File: config.mk
export PLATFORM = ihp-sg13g2
export DESIGN_NAME = mips_ctrl_fsm_flat
export DESIGN_NICKNAME = d
export VERILOG_FILES = /design/src/rtl/alu_pkg.sv /design/src/rtl/mips_ctrl_fsm_if.sv /design/src/rtl/mips_ctrl_fsm.sv /design/src/flat_wrapper.sv
export SDC_FILE = /design/constraint.sdc
export NUM_CORES = 1
export LEC_CHECK = 0
export BUFFER_PORTS_ARGS = -buffer_cell sg13g2_buf_2
export CAP_MARGIN = 20
export CORE_AREA = 25 25 88 91
export DETAILED_ROUTE_END_ITERATION = 8
export DIE_AREA = 0 0 113 116
export GPL_ROUTABILITY_DRIVEN = 0
export PLACE_DENSITY = 0.56
export SLEW_MARGIN = 20
export SYNTH_ARGS = -nofsm -noshare
export SYNTH_HDL_FRONTEND = slang
export SYNTH_SLANG_ARGS = --single-unit
File: constraint.sdc
create_clock -name clk -period 1.7 [get_ports clk]
set_input_delay 0 -clock clk [delete_from_list [all_inputs] [get_ports clk]]
set_output_delay 0 -clock clk [all_outputs]
set_load 0.01 [all_outputs]
File: src/rtl/alu_pkg.sv
// Shared ALU/controller types: opcode and funct constants, controller states.
// HALT state is only reachable when MIPS_CTRL_HALT_EN is defined.
package alu_pkg;

    localparam logic [5:0] RTYPE     = 6'h00;

    localparam logic [5:0] OP_REGIMM = 6'h01;
    localparam logic [5:0] OP_J      = 6'h02;
    localparam logic [5:0] OP_JAL    = 6'h03;
    localparam logic [5:0] OP_BEQ    = 6'h04;
    localparam logic [5:0] OP_BGTZ   = 6'h07;
    localparam logic [5:0] OP_ADDIU  = 6'h09;
    localparam logic [5:0] OP_SLTI   = 6'h0A;
    localparam logic [5:0] OP_SLTIU  = 6'h0B;
    localparam logic [5:0] OP_XORI   = 6'h0E;
    localparam logic [5:0] OP_LW     = 6'h23;
    localparam logic [5:0] OP_SW     = 6'h2B;
    localparam logic [5:0] OP_HALT   = 6'h3F;

    typedef enum logic [5:0] {
        F_SLL   = 6'h00,
        F_SRL   = 6'h02,
        F_SRA   = 6'h03,
        F_JR    = 6'h08,
        F_MFHI  = 6'h10,
        F_MFLO  = 6'h12,
        F_MULT  = 6'h18,
        F_MULTU = 6'h19,
        F_ADDU  = 6'h21,
        F_SUBU  = 6'h23,
        F_AND   = 6'h24,
        F_OR    = 6'h25,
        F_XOR   = 6'h26,
        F_NOR   = 6'h27,
        F_SLT   = 6'h2A,
        F_SLTU  = 6'h2B
    } r_sel_t;

    typedef enum logic [3:0] {
        INIT,
        FETCH,
        FETCH_WAIT,
        DECODE,
        MEM_ADDR,
        MEM_RD,
        MEM_RD_WAIT,
        MEM_WB,
        MEM_WR,
        R_EXEC,
        R_WB,
        I_EXEC,
        I_WB,
        BRANCH,
        JUMP,
        HALT
    } ctrl_state_t;

    function automatic logic is_imm_op(input logic [5:0] op);
        return op inside {[OP_ADDIU:OP_XORI]};
    endfunction

    function automatic logic is_branch_op(input logic [5:0] op);
        return (op == OP_REGIMM) || (op inside {[OP_BEQ:OP_BGTZ]});
    endfunction

    function automatic logic is_jump_op(input logic [5:0] op);
        return (op == OP_J) || (op == OP_JAL);
    endfunction

    // Arithmetic immediates sign-extend; logical ones zero-extend.
    function automatic logic imm_signed(input logic [5:0] op);
        return op inside {OP_ADDIU, OP_SLTI, OP_SLTIU};
    endfunction

endpackage

File: src/rtl/mips_ctrl_fsm_if.sv
// Controller <-> datapath bundle: IR fields in, mux selects and strobes out.
interface mips_ctrl_fsm_if;

    logic [5:0] ir_opcode;
    logic [5:0] ir_funct;
    logic       pc_write;
    logic       pc_write_cond;
    logic       i_or_d;
    logic       mem_write;
    logic       ir_write;
    logic       mem_to_reg;
    logic       reg_dst;
    logic       reg_write;
    logic       jump_and_link;
    logic       is_signed;
    logic       alu_src_a;
    logic [1:0] alu_src_b;
    logic [1:0] pc_source;
    logic [5:0] alu_op;
    logic       halted;

    modport master (
        input  ir_opcode, ir_funct,
        output pc_write, pc_write_cond, i_or_d, mem_write, ir_write,
        output mem_to_reg, reg_dst, reg_write, jump_and_link, is_signed,
        output alu_src_a, alu_src_b, pc_source, alu_op, halted
    );

    modport slave (
        output ir_opcode, ir_funct,
        input  pc_write, pc_write_cond, i_or_d, mem_write, ir_write,
        input  mem_to_reg, reg_dst, reg_write, jump_and_link, is_signed,
        input  alu_src_a, alu_src_b, pc_source, alu_op, halted
    );

endinterface

File: src/rtl/mips_ctrl_fsm.sv
// Multi-cycle MIPS main controller (Moore FSM).
// Define MIPS_CTRL_HALT_EN to build the HALT state for HALT_OPCODE.
module mips_ctrl_fsm
    import alu_pkg::*;
#(
    parameter logic [5:0] HALT_OPCODE = OP_HALT
) (
    input  logic           clk,
    input  logic           rst,
    mips_ctrl_fsm_if.master bus
);

    ctrl_state_t state;
    ctrl_state_t nxt;
    logic        init_done;
    logic [5:0]  op;
    r_sel_t      fn;
    logic        halt_hit;

    assign op       = bus.ir_opcode;
    assign fn       = r_sel_t'(bus.ir_funct);
    assign halt_hit = (op == HALT_OPCODE);

    // INIT is held for one full cycle after reset release before fetching.
    always_ff @(posedge clk or posedge rst) begin
        if (rst) begin
            state     <= INIT;
            init_done <= 1'b0;
        end else begin
            state     <= nxt;
            init_done <= 1'b1;
        end
    end

    always_comb begin
        nxt = state;
        unique case (state)
            INIT:        if (init_done) nxt = FETCH;
            FETCH:       nxt = FETCH_WAIT;
            FETCH_WAIT:  nxt = DECODE;
            DECODE: begin
                nxt = FETCH;
                if (halt_hit) begin
`ifdef MIPS_CTRL_HALT_EN
                    nxt = HALT;
`else
                    nxt = FETCH;
`endif
                end else begin
                    unique case (1'b1)
                        op == RTYPE:                  nxt = R_EXEC;
                        op == OP_LW || op == OP_SW:   nxt = MEM_ADDR;
                        is_imm_op(op):                nxt = I_EXEC;
                        is_branch_op(op):             nxt = BRANCH;
                        is_jump_op(op):               nxt = JUMP;
                        default:                      nxt = FETCH;
                    endcase
                end
            end
            MEM_ADDR:    nxt = (op == OP_SW) ? MEM_WR : MEM_RD;
            MEM_RD:      nxt = MEM_RD_WAIT;
            MEM_RD_WAIT: nxt = MEM_WB;
            MEM_WB:      nxt = FETCH;
            MEM_WR:      nxt = FETCH;
            R_EXEC: begin
                if (fn == F_JR || fn == F_MULT || fn == F_MULTU)
                    nxt = FETCH;
                else
                    nxt = R_WB;
            end
            R_WB:        nxt = FETCH;
            I_EXEC:      nxt = I_WB;
            I_WB:        nxt = FETCH;
            BRANCH:      nxt = FETCH;
            JUMP:        nxt = FETCH;
`ifdef MIPS_CTRL_HALT_EN
            HALT:        nxt = HALT;
`endif
            default:     nxt = INIT;
        endcase
    end

    always_comb begin
        bus.pc_write      = 1'b0;
        bus.pc_write_cond = 1'b0;
        bus.i_or_d        = 1'b0;
        bus.mem_write     = 1'b0;
        bus.ir_write      = 1'b0;
        bus.mem_to_reg    = 1'b0;
        bus.reg_dst       = 1'b0;
        bus.reg_write     = 1'b0;
        bus.jump_and_link = 1'b0;
        bus.is_signed     = 1'b0;
        bus.alu_src_a     = 1'b0;
        bus.alu_src_b     = 2'd0;
        bus.pc_source     = 2'd0;
        bus.alu_op        = OP_ADDIU;
        bus.halted        = 1'b0;
        unique case (state)
            FETCH: begin
                bus.alu_src_b = 2'd1;
                bus.pc_write  = 1'b1;
            end
            FETCH_WAIT: bus.ir_write = 1'b1;
            // Precompute PC + (imm << 2) so a branch finds its target in ALUOut.
            DECODE: begin
                bus.alu_src_b = 2'd3;
                bus.is_signed = 1'b1;
            end
            MEM_ADDR: begin
                bus.alu_src_a = 1'b1;
                bus.alu_src_b = 2'd2;
                bus.is_signed = 1'b1;
            end
            MEM_RD: bus.i_or_d = 1'b1;
            MEM_WB: begin
                bus.mem_to_reg = 1'b1;
                bus.reg_write  = 1'b1;
            end
            MEM_WR: begin
                bus.i_or_d    = 1'b1;
                bus.mem_write = 1'b1;
            end
            R_EXEC: begin
                bus.alu_src_a = 1'b1;
                bus.alu_op    = RTYPE;
                if (fn == F_JR) bus.pc_write = 1'b1;
            end
            R_WB: begin
                bus.reg_dst   = 1'b1;
                bus.reg_write = 1'b1;
                bus.alu_op    = RTYPE;
            end
            I_EXEC: begin
                bus.alu_src_a = 1'b1;
                bus.alu_src_b = 2'd2;
                bus.alu_op    = op;
                bus.is_signed = imm_signed(op);
            end
            I_WB: bus.reg_write = 1'b1;
            BRANCH: begin
                bus.alu_src_a     = 1'b1;
                bus.alu_op        = op;
                bus.pc_source     = 2'd1;
                bus.pc_write_cond = 1'b1;
            end
            JUMP: begin
                bus.pc_source = 2'd2;
                bus.pc_write  = 1'b1;
                if (op == OP_JAL) begin
                    bus.jump_and_link = 1'b1;
                    bus.reg_write     = 1'b1;
                end
            end
`ifdef MIPS_CTRL_HALT_EN
            HALT: bus.halted = 1'b1;
`endif
            default: ;
        endcase
    end

endmodule

File: src/flat_wrapper.sv
// flat-port wrapper written by rule: the top's interface ports become plain ports
module mips_ctrl_fsm_flat import alu_pkg::*;
#(
    parameter logic [5:0] HALT_OPCODE = OP_HALT
)
  (clk, rst, bus_ir_opcode, bus_ir_funct, bus_pc_write, bus_pc_write_cond, bus_i_or_d, bus_mem_write, bus_ir_write, bus_mem_to_reg, bus_reg_dst, bus_reg_write, bus_jump_and_link, bus_is_signed, bus_alu_src_a, bus_alu_src_b, bus_pc_source, bus_alu_op, bus_halted);
  mips_ctrl_fsm_if bus_i ();
  input  logic clk;
  input  logic rst;
  input wire logic [$bits(bus_i.ir_opcode)-1:0] bus_ir_opcode;
  input wire logic [$bits(bus_i.ir_funct)-1:0] bus_ir_funct;
  output wire logic [$bits(bus_i.pc_write)-1:0] bus_pc_write;
  output wire logic [$bits(bus_i.pc_write_cond)-1:0] bus_pc_write_cond;
  output wire logic [$bits(bus_i.i_or_d)-1:0] bus_i_or_d;
  output wire logic [$bits(bus_i.mem_write)-1:0] bus_mem_write;
  output wire logic [$bits(bus_i.ir_write)-1:0] bus_ir_write;
  output wire logic [$bits(bus_i.mem_to_reg)-1:0] bus_mem_to_reg;
  output wire logic [$bits(bus_i.reg_dst)-1:0] bus_reg_dst;
  output wire logic [$bits(bus_i.reg_write)-1:0] bus_reg_write;
  output wire logic [$bits(bus_i.jump_and_link)-1:0] bus_jump_and_link;
  output wire logic [$bits(bus_i.is_signed)-1:0] bus_is_signed;
  output wire logic [$bits(bus_i.alu_src_a)-1:0] bus_alu_src_a;
  output wire logic [$bits(bus_i.alu_src_b)-1:0] bus_alu_src_b;
  output wire logic [$bits(bus_i.pc_source)-1:0] bus_pc_source;
  output wire logic [$bits(bus_i.alu_op)-1:0] bus_alu_op;
  output wire logic [$bits(bus_i.halted)-1:0] bus_halted;
  assign bus_i.ir_opcode = bus_ir_opcode;
  assign bus_i.ir_funct = bus_ir_funct;
  assign bus_pc_write = bus_i.pc_write;
  assign bus_pc_write_cond = bus_i.pc_write_cond;
  assign bus_i_or_d = bus_i.i_or_d;
  assign bus_mem_write = bus_i.mem_write;
  assign bus_ir_write = bus_i.ir_write;
  assign bus_mem_to_reg = bus_i.mem_to_reg;
  assign bus_reg_dst = bus_i.reg_dst;
  assign bus_reg_write = bus_i.reg_write;
  assign bus_jump_and_link = bus_i.jump_and_link;
  assign bus_is_signed = bus_i.is_signed;
  assign bus_alu_src_a = bus_i.alu_src_a;
  assign bus_alu_src_b = bus_i.alu_src_b;
  assign bus_pc_source = bus_i.pc_source;
  assign bus_alu_op = bus_i.alu_op;
  assign bus_halted = bus_i.halted;
  mips_ctrl_fsm #(.HALT_OPCODE(HALT_OPCODE)) u_core (.clk(clk), .rst(rst), .bus(bus_i));
endmodule
==> results.txt, run 1 <==
The fraction of layout instances using a drive strength above 1 is 0.242. Data arrives at the worst endpoint at 1.18 ns. The signal on the critical path passes through buf_1 -> nand2_1 -> a21oi_1 -> and2_1 -> buf_2. The number of nets produced by synthesis came out at 135. The first global-routing pass estimated 6.03 mm of wire. In this run, distinct cell masters in the synthesized netlist total 29. The overall global routing resource usage came out at 0.0412. The die covers 0.0131 mm2. The reported max-cap violation count is 0.

Dividing the synthesized area by the synthesized cell count gives 10.7 um2. The via density per instance came out at roughly 5.6. Setup violations remaining at the end of the flow were counted as 0.

The clock tree root buffer cell is buf_2. Dividing the detail-routed wire length by the instance count gives 23.5 um. The final layout contains routed wiring with a total length of 3.79 mm.

The maximum operating frequency came out at 0.849 GHz. The cell area after synthesis is approximately 0.0013 mm2. For this run, the number of Yosys warnings is 1. The number of nets still failing antenna checks after routing is 0.

The run finished with clean final reports. The number of buffers on the longest clock path came out at 2. On the final layout, the worst clock skew is approximately 0.0025 ns. The number of max-slew violations in the final report came out at 0. By startpoint and endpoint, the worst setup path is classified as reg2out.

The post-synthesis mux area share came out at 0.0140. Of the total synthesized cell area, the portion taken by AND, OR, NAND and NOR gates is 0.480. The total of hold buffers inserted after clock tree synthesis came out at 0. The library cell used most frequently in the layout, excluding fill and tap cells, is buf_2. The post-cts resize count is 0.

The smallest clock period supported by the final layout is computed as 1.18 ns. The core outline area is 0.00401 mm2. Clock-pin slew was measured on the worst setup and hold paths at 0.04 ns. STA puts the critical path data required time at 1.70 ns. The cell with the largest stage delay on the worst path is dfrbpq_1. 36 I/O pins were placed.

The compound-gate portion of the synthesized area is 0.202. In this run, the number of DRC markers left after iteration 0 of detailed routing was 37. The critical path endpoint category is an output port. Of all nets on the critical path, the largest fanout is 8. The number of global-route vias before repair came out at 906. For the final routed database, the setup TNS stands at 0 ns. Entering global routing, the biggest net connects 9 pins. The number of detailed-routing iterations run before antenna repair came out at 4. Setup repair after global routing left no endpoint under its margin. The global-route congestion overflow total is 0. The clock latency at the later pin of the worst-skew pair is 0.15 ns. The CTS sink count came out at 5.

By area, the combinational part of the netlist is dominated by simple AND/OR/NAND/NOR gates. The peak ir drop on the vdd network came out at 4.00 mV. The signed area change from the synthesized netlist to the final layout is 24.4%.

The leakage power of the design came out at around 150 nW. The gate count after technology mapping is between 100 and 150. The number of CTS-inserted buffers came out at 3. The areal power density over the cells came out at 563 mW/mm2. The number of placement rows is 17. The count of inserted antenna diode cells came out at 0. From bottom edge to top edge, the die measures 116 um.

The type of element launching the critical path is a register. The fraction of the cycle the final worst path needs is 0.693. The count of endpoints failing hold in the final timing report was 0.

The sum of net half-perimeters after detailed placement is 3.29 mm. For this block, the via count after detailed routing is 908. The flow inserted 0 tap cells. The parity-gate share of the synthesized area counting xor and xnor cells came out at 0. The max-fanout violation count is 0. The sequential element share of the synthesized area is 0.189.

The effective utilization at floorplan came out at 0.323. The post-CTS repair timing setup buffer count is 0. The relative slew slack came out at 0.918. The number of buffers inserted by port buffering came out at 34.

The number of antenna violations at the first check in global routing came out at 0. The net count of the finished layout came out at approximately 180. Fill cells in the final layout number between 200 and 300. In this design, the largest share of critical-path delay is due to simple AND/OR/NAND/NOR gates. The number of buffer and inverter stages on the critical path is 2. TritonCTS built the clock tree. The delay of the slowest critical-path stage is 0.25 ns.

The remaining design rule violation count is 0. Leaving out fill and tap cells, the most frequent cells in the layout are buf_2 (37), nor2_1 (19), a21oi_1 (12). At the pin with the least slew margin, the transition time is 0.206 ns. In this run the horizontal extent of the chip is 113 um. Synthesis inferred 5 register bits.

The final standard cell utilization of the core is 0.401. The tightest min-delay check is of the in2reg type. CTS built an H-tree with a depth of 1.
==> cell families after synthesis <==
family,after synthesis
AOI/OAI and AO/OA,27
buffers and inverters,15
DFF,5
muxes,1
other,2
and+or+nand+nor,71
==> synthesized netlist by cell type, drive strengths merged <==
library cell   n  area (um2)
a221oi         1        14.5
nor2          20         149
buf            7        90.7
nand3b         1        12.7
and3           1        12.7
or2            5        47.2
nor2b          4        36.3
nand2b        10        90.7
a22oi          2        21.7
nand3          4        36.3
mux2           1        18.1
or4            1        14.5
nand2          7        50.8
nor3           6        54.4
inv            8        43.5
a21oi         12         109
tielo          1        7.26
dfrbpq         5         245
tiehi          1        7.26
nand4          3        32.7
nor4           1        10.9
o21ai         10        90.7
and2           8        72.6
a21o           2        25.4
==> sequential cells by signal, summed over array words and instances (netlist names) <==
signal            count
u_core.state          4
u_core.init_done      1
==> through the flow <==
| stage | setup slack (ns) | std cells | power (mW) | instance area, um2 | hold WS, ns |
|---|---|---|---|---|---|
| 2_1_floorplan | 0.907 | 121 | 0.649 | 1290 | 0.0707 |
| 3_3_place_gp | 0.634 | 157 | 0.847 | 1580 | 0.213 |
| 3_5_place_dp | 0.613 | 157 | 0.845 | 1580 | 0.230 |
| 4_1_cts | 0.532 | 161 | 0.916 | 1610 | 0.129 |
| 5_1_grt | 0.400 | 161 | 0.994 | 1610 | 0.153 |
| 6_report | 0.522 | 161 | 0.906 | 1610 | 0.126 |
==> final cells by class <==
class,instances,area [um2],share of cell area
tie,2,14.5,0.00902
inverter,8,43.5,0.0271
timing repair buffer,43,374,0.232
clock inverter,1,5.44,0.00338
sequential,5,245,0.152
multi-input combinational,99,900,0.559
clock buffer,3,27.2,0.0169
==> power by group <==
part | total [mW] | switching, mW | internal, mW
logic | 0.574 | 0.324 | 0.250
registers | 0.264 | 0.0414 | 0.223
clock network | 0.0679 | 0.0314 | 0.0364
==> path summary, 6_finish.rpt <==
path                               endpoint  cells past startpoint  slack (ns)        startpoint
max in group asynchronous  u_core.init_done                      2        1.52               rst
min in group asynchronous   u_core.state[1]                      2        0.15               rst
hold / removal              u_core.state[2]                      4        0.13  bus_ir_opcode[4]
hold reg to reg             u_core.state[0]                      3        0.43  u_core.init_done
setup reg to reg            u_core.state[1]                      5        0.58   u_core.state[2]
setup / recovery              bus_alu_op[1]                      5        0.52   u_core.state[0]
==> worst min-delay path, stage by stage <==
cell and delay, ns:
buf_2 0.08, nor3_1 0.05, o21ai_1 0.04, nand3_1 0.06
==> metal layers <==
layer / global-route usage / routed length (um) / vias up
Metal1: - / - / 484
Metal3: 0.0594 / 1530 / 18
Metal5: 0 / 0 / -
Metal4: 0 / 42 / 0
Metal2: 0.110 / 2220 / 406
Note: power is estimated with default switching activity, not from simulation.
==> run 2: changes to the inputs <==
ABC_AREA = 1   (was unset)
clock period = 1.05 ns   (was 1.7 ns; I/O delays follow)
==> run 2 against run 1 <==
Clock skew increased by 0.00070 ns. Critical path depth did not move. Highest routed layer unchanged. Critical endpoint is now bus_is_signed. Global-route usage shrank 0.59 points. Register-to-register slack lost 0.40 ns. Clock power grew 53%. Sequential power up 61%.
==> results.txt, run 2 <==
The worst hold slack came out at 0.150 ns (was 0.126 ns). The minimum clock period after layout came out at about 0.93 ns. The total wirelength of the detailed-routed design came to 3.29 mm (was 3.79 mm). The peak fanout along the critical path came to 5 (was 8). The areal power density over the cells was 832 mW/mm2 (was 563 mW/mm2). The area of the die came to 0.0131 mm2 (unchanged). The leakage power of the design is 157 nW (was 154 nW). The number of antenna violations at the first check in global routing is 0 (unchanged).

The well-tap cell count is 0 (unchanged). The number of flip-flops in the largest register is 4 (unchanged). The count of non-filler cells in the finished layout is 151 (was 161). The arrival time of data at the critical path endpoint is 0.93 ns (was 1.18 ns).

The fraction of the cycle the final worst path needs came out at 0.890. The routed via count was 764 (was 908). The number of CTS-inserted buffers is 3 (unchanged).

The switching power total came out at 0.560 mW (was 0.397 mW). The count of unique library cells instantiated by Yosys came out at 21 (was 29). Status: finished, final reports clean (unchanged). The area share of the largest cell type after synthesis came out at 0.202 (was 0.189). The height of the chip came to 116 um (unchanged). The number of max-slew violations in the final report came out at 0 (unchanged). The count of endpoints failing hold in the final timing report came out at 0 (unchanged).

The reported max-cap violation count is 0 (unchanged). The number of top-level pins is 36 (unchanged). The cell with the most instances after synthesis is nand2_1 (was nor2_1). The detailed-route wire length per cell came out at 21.8 um (was 23.5 um). The number of nets produced by synthesis came to 129 (was 135). The number of nets still failing antenna checks after routing is 0 (unchanged). The peak ir drop on the vdd network is 4.37 mV (was 4.00 mV).

The CTS tree is done (unchanged). The relative contribution of combinational cells to total power is 0.587 (was 0.634). The core outline area came out at 0.00401 mm2 (unchanged). The number of detailed-routing iterations run before antenna repair is 4 (unchanged). The number of buffers on the longest clock path is 2 (unchanged). The sum of net half-perimeters after detailed placement came out at 2.94 mm (was 3.29 mm). The horizontal die dimension is 113 um (unchanged). The routed length on Metal2 is 1.87 mm (was 2.22 mm). Most frequent cells in the layout: buf_2 (37), nand2_1 (20), inv_1 (14) (was buf_2 (37), nor2_1 (19), a21oi_1 (12)). The cell area after synthesis came to 0.00121 mm2 (was 0.00129 mm2). The critical path start-end classification is reg2out (unchanged). The max-fanout violation count came out at 0 (unchanged). Ranking of synthesized cells by instance count: nand2_1 (20), inv_1 (13), nor2_1 (12) (was nor2_1 (19), a21oi_1 (12), nand2b_1 (10), o21ai_1 (10)).

The final sum of negative setup slack came out at 0 ns (unchanged). The net count of the finished layout is 166 (was 176). The required time of the critical path was 1.05 ns (was 1.70 ns).

The register bank with the most flops is u_core.state (unchanged). The cell taking the most area after synthesis is dfrbpq_1 (unchanged). The register area is 247 um2 (was 245 um2). The actual transition at the worst max-transition pin is 0.162 ns (was 0.206 ns).

The dominant register cell in the synthesized netlist is dfrbpq_1 (unchanged). The clock latency at the later pin of the worst-skew pair is 0.14 ns (was 0.15 ns). The effective utilization at floorplan was 0.302 (was 0.323). Ordered list of cells on the worst path: nand2_2 -> nor2_2 -> inv_1 -> o21ai_1 -> buf_2 (was buf_1 -> nand2_1 -> a21oi_1 -> and2_1 -> buf_2).

The number of cells in the design after placement is 147 (was 157). The overall global routing resource usage was 0.0353 (was 0.0412). The number of violations reported at the end of detailed-routing iteration 0 is 38 (was 37). Largest cells by area after synthesis: dfrbpq_1 (20%), nand2_1 (12%), nor2_2 (9.9%) (was dfrbpq_1 (19%), nor2_1 (11%), a21oi_1 (8.4%)).

The clock input transition at the sequential cells of the worst setup and hold paths is 0.04 ns (about the same). Static timing analysis puts the maximum clock frequency at between 1 and 1.5 GHz. The total setup violations reported at the end of the flow came out at 0 (unchanged). The type of element launching the critical path is a register (unchanged). The critical path endpoint category is an output port (unchanged). The relative slew slack was 0.935 (was 0.918). The global-route track usage on Metal2 is 0.0893 (was 0.110).

The delay of the slowest critical-path stage is 0.26 ns (was 0.25 ns). The largest net degree at the start of global routing came out at 8 (was 9). The number of placement rows is 17 (unchanged). The worst min-delay path category is in2async (was in2reg). The average cell area after synthesis is 10.5 um2 (was 10.7 um2). The net switching share of the total power came out at 0.437 (was 0.438). The global-route congestion overflow total came out at 0 (unchanged).

The clock tree skew after final layout came out at 0.00323 ns (was 0.00252 ns). The clock network fraction of total power is 0.081 (was 0.075). The post-synthesis sequential element count came out at 5 (unchanged). The total of hold buffers inserted after clock tree synthesis is 0 (unchanged). The remaining design rule violation count is 0 (unchanged).

The wire length of the first global-routing pass came out at 5.13 mm (was 6.03 mm). The CTS sink count came to 5 (unchanged). The signed area change from the synthesized netlist to the final layout is 27.1% (was 24.4%). The internal power component came out at 0.721 mW (was 0.509 mW).

The total number of yosys warnings came out at 1 (unchanged). The overall power of the completed layout came to 1.28 mW (was 0.906 mW). The most heavily used metal layer in global routing was Metal2 (unchanged).

The gate count after technology mapping is 115 (was 121). The number of buffers inserted by port buffering came out at 34 (unchanged). The dominant delay contributor by cell family on the critical path was flip-flops (was simple AND/OR/NAND/NOR gates). The fraction of layout instances using a drive strength above 1 came to 0.464 (was 0.242). The sequential element share of the synthesized area was 0.202 (was 0.189). The H-tree depth reported by CTS is 1 (unchanged). The register share of total power came out at 0.331 (was 0.291). The number of filler instances in the final layout came out at 294 (was 281). The number of buffer and inverter stages on the critical path came out at 2 (unchanged). The Metal4 track demand over resource in global routing came out at 0 (unchanged). Unrepaired setup endpoints after global routing: no (unchanged).

The Metal4 wirelength from detailed routing is 16 um (was 42 um). The clock tree root buffer cell is buf_2 (unchanged). The register-to-register setup slack is 0.18 ns (was 0.58 ns). Leading registers by flop count: u_core.state: 4 flops, u_core.init_done: 1 flops (unchanged). The count of inserted antenna diode cells was 0 (unchanged).

The commonest non-fill, non-tap cell in the layout is buf_2 (unchanged). The routed length on Metal3 is 1.41 mm (was 1.53 mm). The number of global-route vias before repair came out at 845 (was 906). The Metal3 capacity usage during global routing came out at 0.0552 (was 0.0594).

The cell with the largest stage delay on the worst path was dfrbpq_1 (unchanged). The via density per instance is 5.06 (was 5.64). The multi-input logic area came out at 813 um2 (was 900 um2).
## run 2: logic make-up after synthesis
group,share of synthesized area
buf+inv,0.115
other cells,0.0120
simple gates,0.590
flops,0.202
compound gates,0.0808
## run 2: metal layers
layer / vias up / share of wire
Metal1: 425 / -
Metal3: 2 / 0.43
Metal4: 0 / 0.0049
Metal5: - / 0
Metal2: 337 / 0.57
## run 2: final cells by class
cell class,instances,area share
Multi-Input combinational cell,86,0.528
Timing Repair Buffer,34,0.200
Sequential cell,5,0.160
Inverter,20,0.0813
Clock buffer,3,0.0177
Tie cell,2,0.00942
Clock inverter,1,0.00353
## run 2: metrics by stage
stage | instance area (um2) | utilization | setup slack [ns]
5_1_grt | 1540 | 0.384 | 0.0251
3_3_place_gp | 1510 | 0.376 | 0.160
2_1_floorplan | 1210 | - | 0.274
6_report | 1540 | 0.384 | 0.115
3_5_place_dp | 1510 | 0.376 | 0.168
4_1_cts | 1540 | 0.384 | 0.0793
## run 2: worst reg2reg max path, stage by stage, from the launching register on
cell and delay, ns:
dfrbpq_1 0.24, inv_4 0.06, nor2_2 0.08, inv_2 0.05, nor2_2 0.09, nand2_1 0.10, nand2_1 0.06, nor3_2 0.04
nor2b_2 0.04
## run 2: power groups by stage
stage	combinational (mW)	sequential, mW	clock (mW)
after global routing	0.843	0.435	0.121
after CTS	0.769	0.421	0.107
after global placement	0.765	0.420	0
after detailed placement	0.764	0.423	0
final	0.752	0.425	0.104
after floorplan	0.482	0.411	0
## run 2: path summary, 6_finish.rpt
kind                                        from               to  cells past startpoint
worst max-delay path             u_core.state[3]    bus_is_signed                      5
max in group asynchronous                    rst  u_core.state[1]                      2
worst max register to register   u_core.state[2]  u_core.state[0]                      8
worst min-delay path                         rst  u_core.state[0]                      2
worst min register to register  u_core.init_done  u_core.state[0]                      2
min in group clk                bus_ir_opcode[5]  u_core.state[3]                      4
## run 2: repair_timing
action | in CTS | in global routing
resized for setup | 0 | 1
setup buffers | 0 | 0
setup endpoints to repair | 0 | 3
==> run 3: changes to the inputs <==
CELL_PAD_IN_SITES_DETAIL_PLACEMENT = 0   (was unset)
CELL_PAD_IN_SITES_GLOBAL_PLACEMENT = 1   (was unset)
CORE_AREA = unset   (was 25 25 88 91)
CORE_MARGIN = 25   (was unset)
CORE_UTILIZATION = 30   (was unset)
DIE_AREA = unset   (was 0 0 113 116)
PLACE_DENSITY = 0.78   (was 0.56)
==> run 3 against run 2 <==
Register-to-register slack got worse by 0.02 ns. Clock skew increased by 0.0018 ns. Power down 1.6%. Maximum frequency is 2.1% lower. Clock power barely moved. Clock-buffer cell count unchanged. Wire length fell by 5.0%. Sequential power down 1%. Critical path depth unchanged. Critical endpoint unchanged. Highest routed layer is now Metal3.
==> results.txt, run 3 (synthesized netlist as in run 2, its figures left out) <==
Status: finished, final reports clean (unchanged). The total wirelength of the detailed-routed design is 3.13 mm (was 3.29 mm). The largest net degree at the start of global routing is 8 (unchanged). The number of antenna violations at the first check in global routing is 0 (unchanged). The register share of total power is 0.333 (was 0.331).

The post-cts resize count is 0 (unchanged). The overall global routing resource usage came out at 0.0348 (was 0.0353). The signed area change from the synthesized netlist to the final layout is 26.9% (was 27.1%). The number of max-slew violations in the final report came out at 0 (unchanged). The net switching share of the total power came to 0.431 (was 0.437). The worst min-delay path category is in2async (unchanged). The number of nets still failing antenna checks after routing is 0 (unchanged).

The peak ir drop on the vdd network is 8.92 mV (was 4.37 mV). The relative slew slack came to 0.930 (was 0.935). The well-tap cell count is 0 (unchanged). The CTS tree is done (unchanged). The count of endpoints failing hold in the final timing report is 0 (unchanged). The clock network fraction of total power came out at 0.083 (was 0.081). The count of inserted antenna diode cells came out at 0 (unchanged). The total of hold buffers inserted after clock tree synthesis is 0 (unchanged). Unrepaired setup endpoints after global routing: no (unchanged). The reported max-cap violation count is 0 (unchanged).

The worst reg2reg path startpoint was u_core.state[0] (was u_core.state[2]). The overall power of the completed layout is 1.26 mW (was 1.28 mW). The wire length of the first global-routing pass came out at 4.92 mm (was 5.13 mm). The number of violations reported at the end of detailed-routing iteration 0 came out at 39 (was 38). The clock tree skew after final layout came out at 0.00506 ns (was 0.00323 ns). The max-fanout violation count came out at 0 (unchanged).

The actual transition at the worst max-transition pin came out at 0.176 ns (was 0.162 ns). The sum of net half-perimeters after detailed placement came out at 2.84 mm (was 2.94 mm). The CTS sink count is 5 (unchanged). The commonest non-fill, non-tap cell in the layout is buf_2 (unchanged). The type of element launching the critical path is a register (unchanged).

The relative contribution of combinational cells to total power came out at 0.584 (was 0.587). The number of global-route vias before repair came out at 767 (was 845). The register-to-register setup slack is 0.16 ns (was 0.18 ns). Most frequent cells in the layout: buf_2 (37), nand2_1 (20), inv_1 (14) (unchanged). The number of CTS-inserted buffers came out at 3 (unchanged).

The clock tree root buffer cell is buf_2 (unchanged). The core outline area came out at 0.00380 mm2 (was 0.00401 mm2). The clock input transition at the sequential cells of the worst setup and hold paths is 0.04 ns (about the same).

The routed length on Metal3 came out at 1.15 mm (was 1.41 mm). The number of placement rows came out at 16 (was 17). The critical path endpoint category is an output port (unchanged). The horizontal die dimension came to 114 um (was 113 um).

The fraction of layout instances using a drive strength above 1 is 0.457 (was 0.464). The count of cells along the worst register-to-register path is 6 (was 8). The arrival time of data at the critical path endpoint was 0.95 ns (was 0.93 ns). The register bank with the most flops is u_core.state (unchanged). The post-CTS repair timing setup buffer count was 0 (unchanged).

The setup slack of the critical path after layout was 0.0954 ns (was 0.115 ns). The total setup violations reported at the end of the flow came out at 0 (unchanged). The Metal4 wirelength from detailed routing is 0 um (was 16 um). The number of flip-flops in the largest register was 4 (unchanged). The pre-CTS worst setup slack came out at 0.168 ns (about the same). The routed via count is 749 (was 764). The peak fanout along the critical path is 7 (was 5).

The final sum of negative setup slack is 0 ns (unchanged). The switching power total is 0.544 mW (was 0.560 mW). The critical path start-end classification is reg2out (unchanged). The areal power density over the cells came out at 819 mW/mm2 (was 832 mW/mm2).

The effective utilization at floorplan is 0.319 (was 0.302). The clock latency at the later pin of the worst-skew pair is 0.14 ns (about the same). The number of top-level pins was 36 (unchanged). The area of the die came out at 0.0129 mm2 (was 0.0131 mm2). The fraction of the cycle the final worst path needs came out at 0.909 (was 0.890).

The number of detailed-routing iterations run before antenna repair was 3 (was 4). The leakage power of the design came out at 145 nW (was 157 nW). The global-route congestion overflow total came to 0 (unchanged). The height of the chip came out at 114 um (was 116 um). The minimum clock period after layout came out at 0.955 ns (was 0.935 ns). The maximum operating frequency came out at 1.05 GHz (was 1.07 GHz). The net count of the finished layout is 166 (unchanged). The final standard cell utilization of the core is 0.405 (was 0.384).

The remaining design rule violation count is 0 (unchanged). The routed length on Metal2 came out at 1.98 mm (was 1.87 mm). The via density per instance is 4.96 (was 5.06). The H-tree depth reported by CTS is 1 (unchanged). The number of buffers inserted by port buffering is 34 (unchanged). The number of filler instances in the final layout came out at 271 (was 294).

The required time of the critical path came out at 1.05 ns (about the same). The internal power component is 0.716 mW (was 0.721 mW). The top layer reached by signal wires is Metal3 (was Metal4). Leading registers by flop count: u_core.state: 4 flops, u_core.init_done: 1 flops (unchanged). The number of buffers on the longest clock path is 2 (unchanged).

The detailed-route wire length per cell is 20.7 um (was 21.8 um). The end of the worst register-to-register path was u_core.state[0] (unchanged).
-- run 3: cell count changes in the layout (fill, tap and decap cells not counted) --
cell / before / now
dfrbpq_1: 4 / 5
dfrbpq_2: 1 / 0
-- run 3: worst max-delay path, stage by stage, from the launching register on --
cell and delay [ns]:
dfrbpq_1 0.28, nand2_2 0.14, nor2_2 0.09, inv_1 0.09
o21ai_1 0.11, buf_2 0.11
-- run 3: worst max-delay path by stage --
| stage | from | end | slack (ns) | cells past startpoint |
|---|---|---|---|---|
| 2_1_floorplan | u_core.state[0] | u_core.state[0] | 0.27 | 6 |
| 3_3_place_gp | u_core.state[0] | u_core.state[0] | 0.16 | 6 |
| 5_1_grt | u_core.state[0] | bus_alu_op[3] | 0.001 | 5 |
| 6_report | u_core.state[0] | bus_is_signed | 0.1 | 5 |
| 4_1_cts | u_core.state[0] | bus_is_signed | 0.09 | 5 |
| 3_5_place_dp | u_core.state[0] | u_core.state[0] | 0.17 | 6 |
-- run 3: layout make-up --
| class | instances | area, um2 | area share |
|---|---|---|---|
| Clock inverter | 1 | 5.44 | 0.00354 |
| Multi-Input combinational cell | 86 | 813 | 0.528 |
| Tie cell | 2 | 14.5 | 0.00943 |
| Clock buffer | 3 | 27.2 | 0.0177 |
| Timing Repair Buffer | 34 | 308 | 0.200 |
| Sequential cell | 5 | 245 | 0.159 |
| Inverter | 20 | 125 | 0.0814 |
-- run 3: per-layer routing --
| metal | global-route usage | vias to the layer above |
|---|---|---|
| Metal1 | - | 427 |
| Metal2 | 0.103 | 322 |
| Metal3 | 0.0437 | 0 |
| Metal4 | 0 | 0 |
| Metal5 | 0 | - |
-- run 3: power by group through the flow --
stage | sequential, mW | clock (mW) | combinational [mW]
finish | 0.420 | 0.105 | 0.735
global placement | 0.420 | 0 | 0.754
floorplan | 0.411 | 0 | 0.482
CTS | 0.419 | 0.106 | 0.758
global route | 0.427 | 0.114 | 0.836
detailed placement | 0.422 | 0 | 0.755
-- run 3: through the flow --
stage | instances | area, um2 | hold WS [ns]
6_report | 151 | 1540 | 0.149
3_3_place_gp | 147 | 1510 | 0.221
4_1_cts | 151 | 1540 | 0.151
5_1_grt | 151 | 1540 | 0.153
3_5_place_dp | 147 | 1510 | 0.223
2_1_floorplan | 115 | 1210 | 0.0654
